`src/rtl/serial_adder.sv`:
```
// Bit-serial unsigned adder: LSB-first, one bit per clock through a full adder
// built from two half-adder cells, with a start/busy/done handshake.

module half_adder (
    input  logic x,
    input  logic y,
    output logic s,
    output logic c
);
    assign s = x ^ y;
    assign c = x & y;
endmodule

// state | meaning
// IDLE  | waiting for start; operands captured on the accepting edge
// RUN   | one operand bit summed per cycle, LSB first
// DONE  | sum/cout just updated; done pulses for this one cycle
module serial_adder #(
    parameter int WIDTH = 8
) (
    input  logic             clk,
    input  logic             rst_n,
    input  logic             start,
    input  logic [WIDTH-1:0] a,
    input  logic [WIDTH-1:0] b,
    output logic [WIDTH-1:0] sum,
    output logic             cout,
    output logic             busy,
    output logic             done
);
    localparam int CW = $clog2(WIDTH + 1);
    localparam logic [CW-1:0] LAST = CW'(WIDTH - 1);

    typedef enum logic [1:0] {
        IDLE = 2'd0,
        RUN  = 2'd1,
        DONE = 2'd2
    } state_t;

    state_t           state;
    state_t           state_nxt;
    logic [WIDTH-1:0] a_sr;
    logic [WIDTH-1:0] b_sr;
    logic [WIDTH-1:0] r_sr;
    logic [WIDTH-1:0] r_nxt;
    logic             c_ff;
    logic [CW-1:0]    cnt;
    logic             s1;
    logic             c1;
    logic             s_bit;
    logic             c2;
    logic             c_next;
    logic             last_bit;

    half_adder u_ha1 (.x(a_sr[0]), .y(b_sr[0]), .s(s1),    .c(c1));
    half_adder u_ha2 (.x(s1),      .y(c_ff),    .s(s_bit), .c(c2));

    assign c_next   = c1 | c2;
    assign last_bit = (cnt == LAST);
    // Shift-in form written so it stays legal when WIDTH is 1.
    assign r_nxt    = (r_sr >> 1) | (WIDTH'(s_bit) << (WIDTH - 1));

    always_comb begin
        state_nxt = state;
        case (state)
            IDLE:    if (start) state_nxt = RUN;
            RUN:     if (last_bit) state_nxt = DONE;
            DONE:    state_nxt = IDLE;
            default: state_nxt = IDLE;
        endcase
    end

    always_ff @(posedge clk or negedge rst_n) begin
        if (!rst_n) state <= IDLE;
        else        state <= state_nxt;
    end

    always_ff @(posedge clk or negedge rst_n) begin
        if (!rst_n) begin
            a_sr <= '0;
            b_sr <= '0;
            r_sr <= '0;
            c_ff <= 1'b0;
            cnt  <= '0;
            sum  <= '0;
            cout <= 1'b0;
        end else begin
            case (state)
                IDLE: begin
                    if (start) begin
                        a_sr <= a;
                        b_sr <= b;
                        c_ff <= 1'b0;
                        cnt  <= '0;
                    end
                end
                RUN: begin
                    a_sr <= a_sr >> 1;
                    b_sr <= b_sr >> 1;
                    r_sr <= r_nxt;
                    c_ff <= c_next;
                    cnt  <= cnt + CW'(1);
                    if (last_bit) begin
                        sum  <= r_nxt;
                        cout <= c_next;
                    end
                end
                default: ;
            endcase
        end
    end

    assign busy = (state == RUN);
    assign done = (state == DONE);
endmodule

```
`config.mk`:
```
export PLATFORM = asap7
export DESIGN_NAME = serial_adder
export DESIGN_NICKNAME = d
export VERILOG_FILES = /design/src/rtl/serial_adder.sv
export SDC_FILE = /design/constraint.sdc
export NUM_CORES = 1
export LEC_CHECK = 0
export BUFFER_PORTS_ARGS = -buffer_cell BUFx3_ASAP7_75t_R
export CAP_MARGIN = 10
export CORE_MARGIN = 3
export CORE_UTILIZATION = 43
export CORNER = BC
export DETAILED_ROUTE_END_ITERATION = 6
export SLEW_MARGIN = 20
export SYNTH_ARGS = -nofsm -noshare
export SYNTH_HDL_FRONTEND = slang
export SYNTH_SLANG_ARGS = --single-unit
```
`constraint.sdc`:
```
# times in ps, capacitances in fF
create_clock -name clk -period 230 [get_ports clk]
set_input_delay 23 -clock clk [delete_from_list [all_inputs] [get_ports clk]]
set_output_delay 23 -clock clk [all_outputs]
set_load 2 [all_outputs]
```
After elaboration in Yosys (flattened, before gate mapping)
Index checks and enable logic that the tools add are counted.
{"block": "op_classes", "shift": 0, "eq_ne": 5, "n_div": 0, "muxes": 11, "mul": 0, "reduce_logical": 5, "addsub": 1, "n_lt_le_gt_ge": 0, "bitwise_logic": 6}
{"cell": "$pmux W8 S2", "n": 2}
{"cell": "$mux W8", "n": 2}
{"cell": "$or A7 B8 Y8", "n": 1}
{"cell": "$pmux W4 S2", "n": 1}
{"cell": "$reduce_and A2 Y1", "n": 3}
{"cell": "$add A4 B1 Y4 const B", "n": 1}
{"cell": "$eq A4 B3 Y1 const B", "n": 1}
{"cell": "$mux W2", "n": 2}
{"cell": "$mux W4", "n": 1}
{"cell": "$pmux W2 S2", "n": 1}
{"cell": "$and A1 B1 Y1", "n": 2}
{"cell": "$eq A2 B1 Y1 const B", "n": 1}
{"cell": "$eq A2 B2 Y1 const B", "n": 1}
{"cell": "$logic_not A2 Y1", "n": 1}
{"cell": "$ne A2 B1 Y1 const B", "n": 1}
{"cell": "$ne A2 B2 Y1 const B", "n": 1}
{"cell": "$pmux W1 S2", "n": 1}
{"cell": "$reduce_bool A2 Y1", "n": 1}
{"cell": "$xor A1 B1 Y1", "n": 2}
{"cell": "$mux W1", "n": 1}
{"cell": "$or A1 B1 Y1", "n": 1}
{"block": "totals", "mem_bits_rw": 0, "register_bits": 40, "in_bits": 19, "rom_bits": 0, "latchBits": 0, "mem_count": 0}

Logic depth before layout (Yosys ltp)
Gate-level depths: netlist of the first run.
{"block": "logic_depth", "ltp_word": 4, "ltp_mapped": 7, "mapped_depth_nobuf": 5}

Modules after synthesis
A second synthesis of the first run with hierarchy kept.
{"block": "hier_totals", "hier_cells": 186, "area_unflattened_um2": 28.139}
{"mod": "serial_adder", "instances": 1, "area_per_inst_um2": 27.615, "seq_area_each_um2": 14.784, "cells_per_inst": 182}
{"mod": "half_adder", "instances": 2, "area_per_inst_um2": 0.262, "seq_area_each_um2": 0.000, "cells_per_inst": 2}

Least setup slack after synthesis of the first run
Ideal clock, no wire load.
{"block": "synth_timing", "path_kind": "register to register", "start": "register cnt[0]", "end": "register sum[7]", "path_slack_ps": 65.7, "arrival_ps": 149.1, "period_less_slack_ps": 164.3, "stages_incl_launch_ff": 6, "setup_ps": 15.2, "required_ps": 214.8, "path_cell_list": "DFFASRHQNx1 > OR3x1 > OR4x1 > BUFx6f > AND2x2 > AOI21x1"}
{"block": "synth_between", "elab_chain_len": 2}
{"element": "start, declared", "line": "47", "rtl": "logic [CW-1:0] cnt;"}
{"element": "start signal, assigned", "line": "102", "rtl": "cnt <= cnt + CW'(1);"}
{"element": "$eq A4 B3 Y1", "line": "59", "rtl": "assign last_bit = (cnt == LAST);"}
{"element": "$reduce_and A2 Y1 (no source line)"}
{"element": "end signal, assigned", "line": "104", "rtl": "sum <= r_nxt;"}
{"element": "end, declared", "line": "26", "rtl": "output logic [WIDTH-1:0] sum,"}
Every way passes these cells.
A chain may end at the register's enable or synchronous reset.

Final worst setup path of the first run
{"block": "layout_timing", "start": "register state[0]", "end": "output busy"}
{"block": "layout_between", "elab_chain_len": 1}
{"element": "start, declared", "line": "40", "rtl": "state_t state;"}
{"element": "start signal, assigned", "line": "75", "rtl": "else state <= state_nxt;"}
{"element": "$eq A2 B1 Y1", "line": "113", "rtl": "assign busy = (state == RUN);"}
{"element": "end, declared", "line": "28", "rtl": "output logic busy,"}
Every way passes these cells.

==> results.yml, run 1 <==
yosys:
  ys_seq_area_share_pct: 51.9
  syn_inst: 191
  yosysTopAreaCell: "DFFASRHQNx1"
  ys_types: 26
  ys_top_cells_by_area: "DFFASRHQNx1 (52%), AOI21x1 (12%), OA211x2 (5.7%)"
  syn_area_um2: 28.5
  ys_ff_latch: 39
  synth_top_cell_area_share_pct: 51.9
  synth.avg_cell_area_um2: 0.149
  ys.warnings.count: 1
floorplanning:
  boundaryPins: 30
  dieHeight_um: 14.1
  coreArea_um2: 63.4
  die_width_um: 14.1
  die_area_um2: 200
  num_rows: 29
  start_util_pct: 44.9
clock_network:
  cts_tree: "done"
  cts_made_buffers: 5
  cts.sinks: 39
  htree_levels: 2
  clk_latency_ps: 39
  root_buffer: "BUFx2"
  clk_path_buf_depth: 2
  clk_pin_slew_ps: 27
  cts_setup_buffers: 0
global_routing:
  grt_max_degree: 40
  grt_pass1_wl_um: 899
  grt_pass1_vias: 1714
  track_usage_pct: 3.48
  grt_remaining_overflow: 0
worst_setup_path:
  cpMaxStageDelayCell: "DFFASRHQNx1"
  rrSetupSlack_ps: 32
  cp.buffers_inverters: 3
  path_class: "register to primary output"
  end_kind: "primary output"
  crit_arrival_ps: 190
  startpoint: "state[0]$_DFFE_PN0P_"
  cp.required_ps: 207
  crit_path_max_fanout: 16
  rr_startpoint: "cnt[0]$_DFFE_PN0P_"
  cpLargestDelayFamily: "buffers and inverters"
  startpoint_type: "register"
  critPathMaxStageDelay_ps: 46
  crit_chain: "INVx1, NAND2x1, INVx2, BUFx3"
route:
  routedWlPerCell_um: 1.72
  antenna_left: 0
  vias: 1905
  viasPerCell: 5.99
  route.detailed.drc: 0
  routed_wl_um: 547
  drtIter0Drc: 64
  firstDrtPassIters: 4
timing:
  finalSetupViolations: 0
  fin_skew_ps: 3.46
  hold_slack_ps: 2.95
  period_share_pct: 92.5
  timing.fmax_ghz: 4.70
  rsz0062_at_grt: "no"
  period_minus_slack_ps: 213
  slew_viol_final: 0
  relSlewSlack_pct: 71.6
  worst_pin_slew_ps: 90.8
  finalSetupTns_ps: 0
  finalHoldViolations: 0
flow_run:
  maxCapViolations: 0
hold_path:
  hold_class: "input port to async pin"
place:
  dp_hpwl_um: 400
  dp.cells: 309
  gp_congestion: 0.520
  port_buffers: 29
layout:
  nets: 279
  layout.cells.non_filler: 318
  antenna_cells: 0
  final_layout_size_suffix_gt1_share_pct: 29.6
  area_growth_pct: 21.2
  final_util_pct: 54.5
run_status:
  status: "complete, no violations"
pwr:
  power.density_nw_per_um2: 41800
  power.leakage_nw: 15.8
  irDropWorstVdd_mv: 6.54
-- through the flow --
step	setup WS [ps]	power [W]	cell area [um2]
floorplan	65.7	0.00118	30.2
global placement	37.6	0.00129	33.6
detailed placement	38.0	0.00129	33.6
CTS	17.1	0.00145	34.5
global route	6.36	0.00150	34.5
finish	17.3	0.00144	34.5
-- layout make-up --
cell class,instances,area [um2]
well taps,58,1.69
tie cells,39,1.71
fillers,347,28.9
repair buffers,35,3.11
multi-input cells,103,10.7
clock inverters,1,0.0729
clock buffers,7,0.773
inverters,36,1.69
flip-flops and latches,39,14.8
-- placed cells by master (no fill, tap or decap), drive strengths merged, types with 3 or more instances in the layout --
| master | count |
|---|---|
| BUF | 42 |
| DFFASRHQN | 39 |
| TIEHI | 39 |
| INV | 37 |
| AOI21 | 30 |
| OR3 | 16 |
| OA211 | 14 |
| AND2 | 11 |
| AND3 | 10 |
| AO21 | 6 |
| OA21 | 5 |
| NOR2 | 3 |
-- worst paths after layout --
path                                       end  cells after the start
setup / recovery                          busy                      4
hold / removal              sum[1]$_DFFE_PN0P_                      2
setup reg to reg            cnt[3]$_DFFE_PN0P_                      4
hold reg to reg               c_ff$_DFFE_PN0P_                      1
max in group asynchronous  a_sr[1]$_DFFE_PN0P_                      2
min in group clk           b_sr[2]$_DFFE_PN0P_                      4
-- cell families after synthesis --
| kind of cell | after synthesis | synth area share (%) |
|---|---|---|
| flops | 39 | 51.9 |
| other cells | 1 | 0.154 |
| simple gates | 43 | 13.5 |
| buf+inv | 48 | 10.3 |
| fa+ha+maj | 1 | 0.716 |
| compound gates | 59 | 23.4 |
-- Yosys cell counts --
library cell / count
FAx1: 1
BUFx4f: 1
INVx1: 33
OA211x2: 14
DFFASRHQNx1: 39
OR3x1: 15
NOR2x1: 3
INVx2: 1
BUFx12f: 1
BUFx3: 5
AO21x1: 6
AND3x1: 10
AO22x1: 1
BUFx2: 4
OR4x1: 2
AOI21x1: 30
INVx4: 1
BUFx6f: 1
TIEHIx1: 1
AND2x2: 11
INVx5: 1
OAI21x1: 2
OAI22x1: 1
NAND2x1: 1
OA21x2: 5
OR3x4: 1
-- registers in the layout (all words and copies together), names as in the netlist --
register	cells
cout	1
state	2
r_sr	7
sum	8
c_ff	1
cnt	4
b_sr	8
a_sr	8
-- power by group --
| part | switching, W | internal (W) | total, W |
|---|---|---|---|
| clock network | 0.0000868 | 0.0000808 | 0.000168 |
| registers | 0.000107 | 0.000434 | 0.000541 |
| logic | 0.000359 | 0.000374 | 0.000733 |
| total | 0.000553 | 0.000889 | 0.00144 |
-- per-layer routing --
layer	wire length, um	GRT usage (%)
M7	0	0
M4	47	1.54
M3	244	6.21
M6	0	0
M5	36	1.66
M2	218	7.72
-- timing repair --
| item | in CTS | in global routing |
|---|---|---|
| hold buffers | 1 | 0 |
| hold endpoints to repair | 39 | 0 |
| resized for setup | 0 | 0 |
| endpoints found under the setup margin | 0 | 0 |
(Power assumes the default switching activity.)
==> run 2: changes to the inputs <==
Settings changed: CAP_MARGIN 10 to 20, CORE_MARGIN 3 to 1.5.
==> run 2 against run 1 <==
Net effect:
- sequential power is essentially flat
- sequential share of layout area is the same
- total power is essentially flat
- first-iteration DRC count shrank 22%
- final cell count is the same
- global-route usage grew 1.8 points
- routed wire length shrank 8.8%
- non-clock buffer count is the same
- die area shrank 38%
- critical path type unchanged
- critical endpoint unchanged
- via count shrank 1.0%
- combinational power is essentially flat
- critical path depth is the same
==> results.yml, run 2 (same netlist as run 1, synthesis figures left out) <==
hold_path:
  hold_class: "input port to async pin"
clock_network:
  clk_path_buf_depth: 2
  root_buffer: "BUFx2"
  ctsResizeCount: 0
  htree_levels: 2
  cts_tree: "done"
  cts.sinks: 39
  cts_made_buffers: 5
  clk_latency_ps: 38
  clk_pin_slew_ps: 27
global_routing:
  use_m4_pct: 1.92
  grt_pass1_wl_um: 852
  use_m2_pct: 12.5
  track_usage_pct: 5.26
  grt_pass1_vias: 1848
  grt_use_m3_pct: 9.66
  grt_max_degree: 40
  busiest_layer: "M2"
  grt_remaining_overflow: 0
layout:
  final_layout_size_suffix_gt1_share_pct: 29.6
  largest_registers: "a_sr x8, b_sr x8, sum x8"
  antenna_cells: 0
  nets: 279
  most-common-layout-cells: "DFFASRHQNx1 (39), TIEHIx1 (39), INVx1 (33), BUFx3 (33), AOI21x1 (30)"
  final_util_pct: 54.5
  area_growth_pct: 21.2
worst_setup_path:
  rrSetupSlack_ps: 38
  rr_worst_depth: 4
  crit_arrival_ps: 189
  rr_startpoint: "cnt[0]$_DFFE_PN0P_"
  crit_path_max_fanout: 16
  startpoint: "state[0]$_DFFE_PN0P_"
  r2r_end: "cnt[3]$_DFFE_PN0P_"
  startpoint_type: "register"
  end_kind: "primary output"
  path_class: "register to primary output"
  cp.required_ps: 207
  crit_end: "busy"
route:
  routedWlPerCell_um: 1.57
  firstDrtPassIters: 2
  routed_wl_um: 499
  route.detailed.drc: 0
  vias: 1886
  viasPerCell: 5.93
  drtIter0Drc: 50
  antenna_left: 0
pwr:
  combinationalPowerShare_pct: 51.0
  seq_power_share_pct: 37.6
  power_switching_w: 0.000552
  clockPowerShare_pct: 11.5
  switching_share_pct: 38.3
  intPower_w: 0.000889
  irDropWorstVdd_mv: 7.70
  power.leakage_nw: 15.8
  power.density_nw_per_um2: 41700
floorplanning:
  boundaryPins: 30
  dieHeight_um: 11.1
  start_util_pct: 44.9
  die_width_um: 11.1
  die_area_um2: 124
  coreArea_um2: 63.4
  num_rows: 29
timing:
  slew_viol_final: 0
  timing.fmax_ghz: 4.72
  rsz0062_at_grt: "no"
  period_share_pct: 92.2
  finalSetupViolations: 0
  fin_skew_ps: 3.04
  finalSetupTns_ps: 0
  finalHoldViolations: 0
  period_minus_slack_ps: 212
  worst_pin_slew_ps: 94.4
  relSlewSlack_pct: 70.5
place:
  gp_congestion: 0.514
  port_buffers: 29
  dp_hpwl_um: 357
flow_run:
  maxCapViolations: 0
run_status:
  status: "complete, no violations"
==> run 2: cell counts in the layout (fill, tap and decap cells not counted) <==
Identical to the previous run, type by type.
==> run 2: worst min-delay path by stage <==
stage	from	cells past startpoint	slack, ps	to
6_report	rst_n	2	0.4	b_sr[5]$_DFFE_PN0P_
2_1_floorplan	rst_n	0	6	a_sr[0]$_DFFE_PN0P_
4_1_cts	rst_n	2	4	b_sr[5]$_DFFE_PN0P_
3_5_place_dp	rst_n	1	38	b_sr[5]$_DFFE_PN0P_
5_1_grt	rst_n	2	3	b_sr[5]$_DFFE_PN0P_
3_3_place_gp	rst_n	1	37	b_sr[5]$_DFFE_PN0P_
==> run 2: cell type report <==
type                            instances  area [um2]
Multi-Input combinational cell        103        10.7
Fill cell                             359        28.9
Tie cell                               39        1.71
Tap cell                               58        1.69
Inverter                               36        1.69
Clock buffer                            7       0.773
Clock inverter                          1      0.0729
Timing Repair Buffer                   35        3.11
Sequential cell                        39        14.8
==> run 2: metrics by stage <==
step / power, W / setup WS [ps] / hold WS [ps] / std cells / cell area (um2)
after floorplan: 0.00118 / 65.7 / 6.10 / 229 / 30.2
after global placement: 0.00129 / 44.7 / 37.3 / 309 / 33.6
after detailed placement: 0.00129 / 41.7 / 37.5 / 309 / 33.6
after CTS: 0.00145 / 15.8 / 3.86 / 318 / 34.5
after global routing: 0.00150 / 6.84 / 2.52 / 318 / 34.5
final: 0.00144 / 18.0 / 0.356 / 318 / 34.5
==> run 2: power groups by stage <==
stage                     sequential [W]  combinational [W]  clock (W)
after global routing            0.000551           0.000774   0.000175
after detailed placement        0.000552           0.000740          0
after global placement          0.000550           0.000736          0
after CTS                       0.000543           0.000742   0.000167
final                           0.000541           0.000735   0.000165
after floorplan                 0.000532           0.000645          0
==> run 2: timing repair <==
item | in CTS | in global routing
endpoints found under the hold margin | 39 | 0
setup buffers | 0 | 0
hold buffers | 1 | 0
setup endpoints to repair | 0 | 0
==> run 2: metal layers <==
| metal | share of wire [%] | routed length [um] |
|---|---|---|
| M6 | 0 | 0 |
| M3 | 45 | 226 |
| M2 | 44 | 218 |
| M4 | 6.8 | 34 |
| M7 | 0 | 0 |
| M5 | 3.8 | 19 |
==> run 2: worst max-delay path, stage by stage, from the launching register on <==
cell,delay (ps)
DFFASRHQNx1,46
INVx1,29
NAND2x1,25
INVx2,23
BUFx3,22
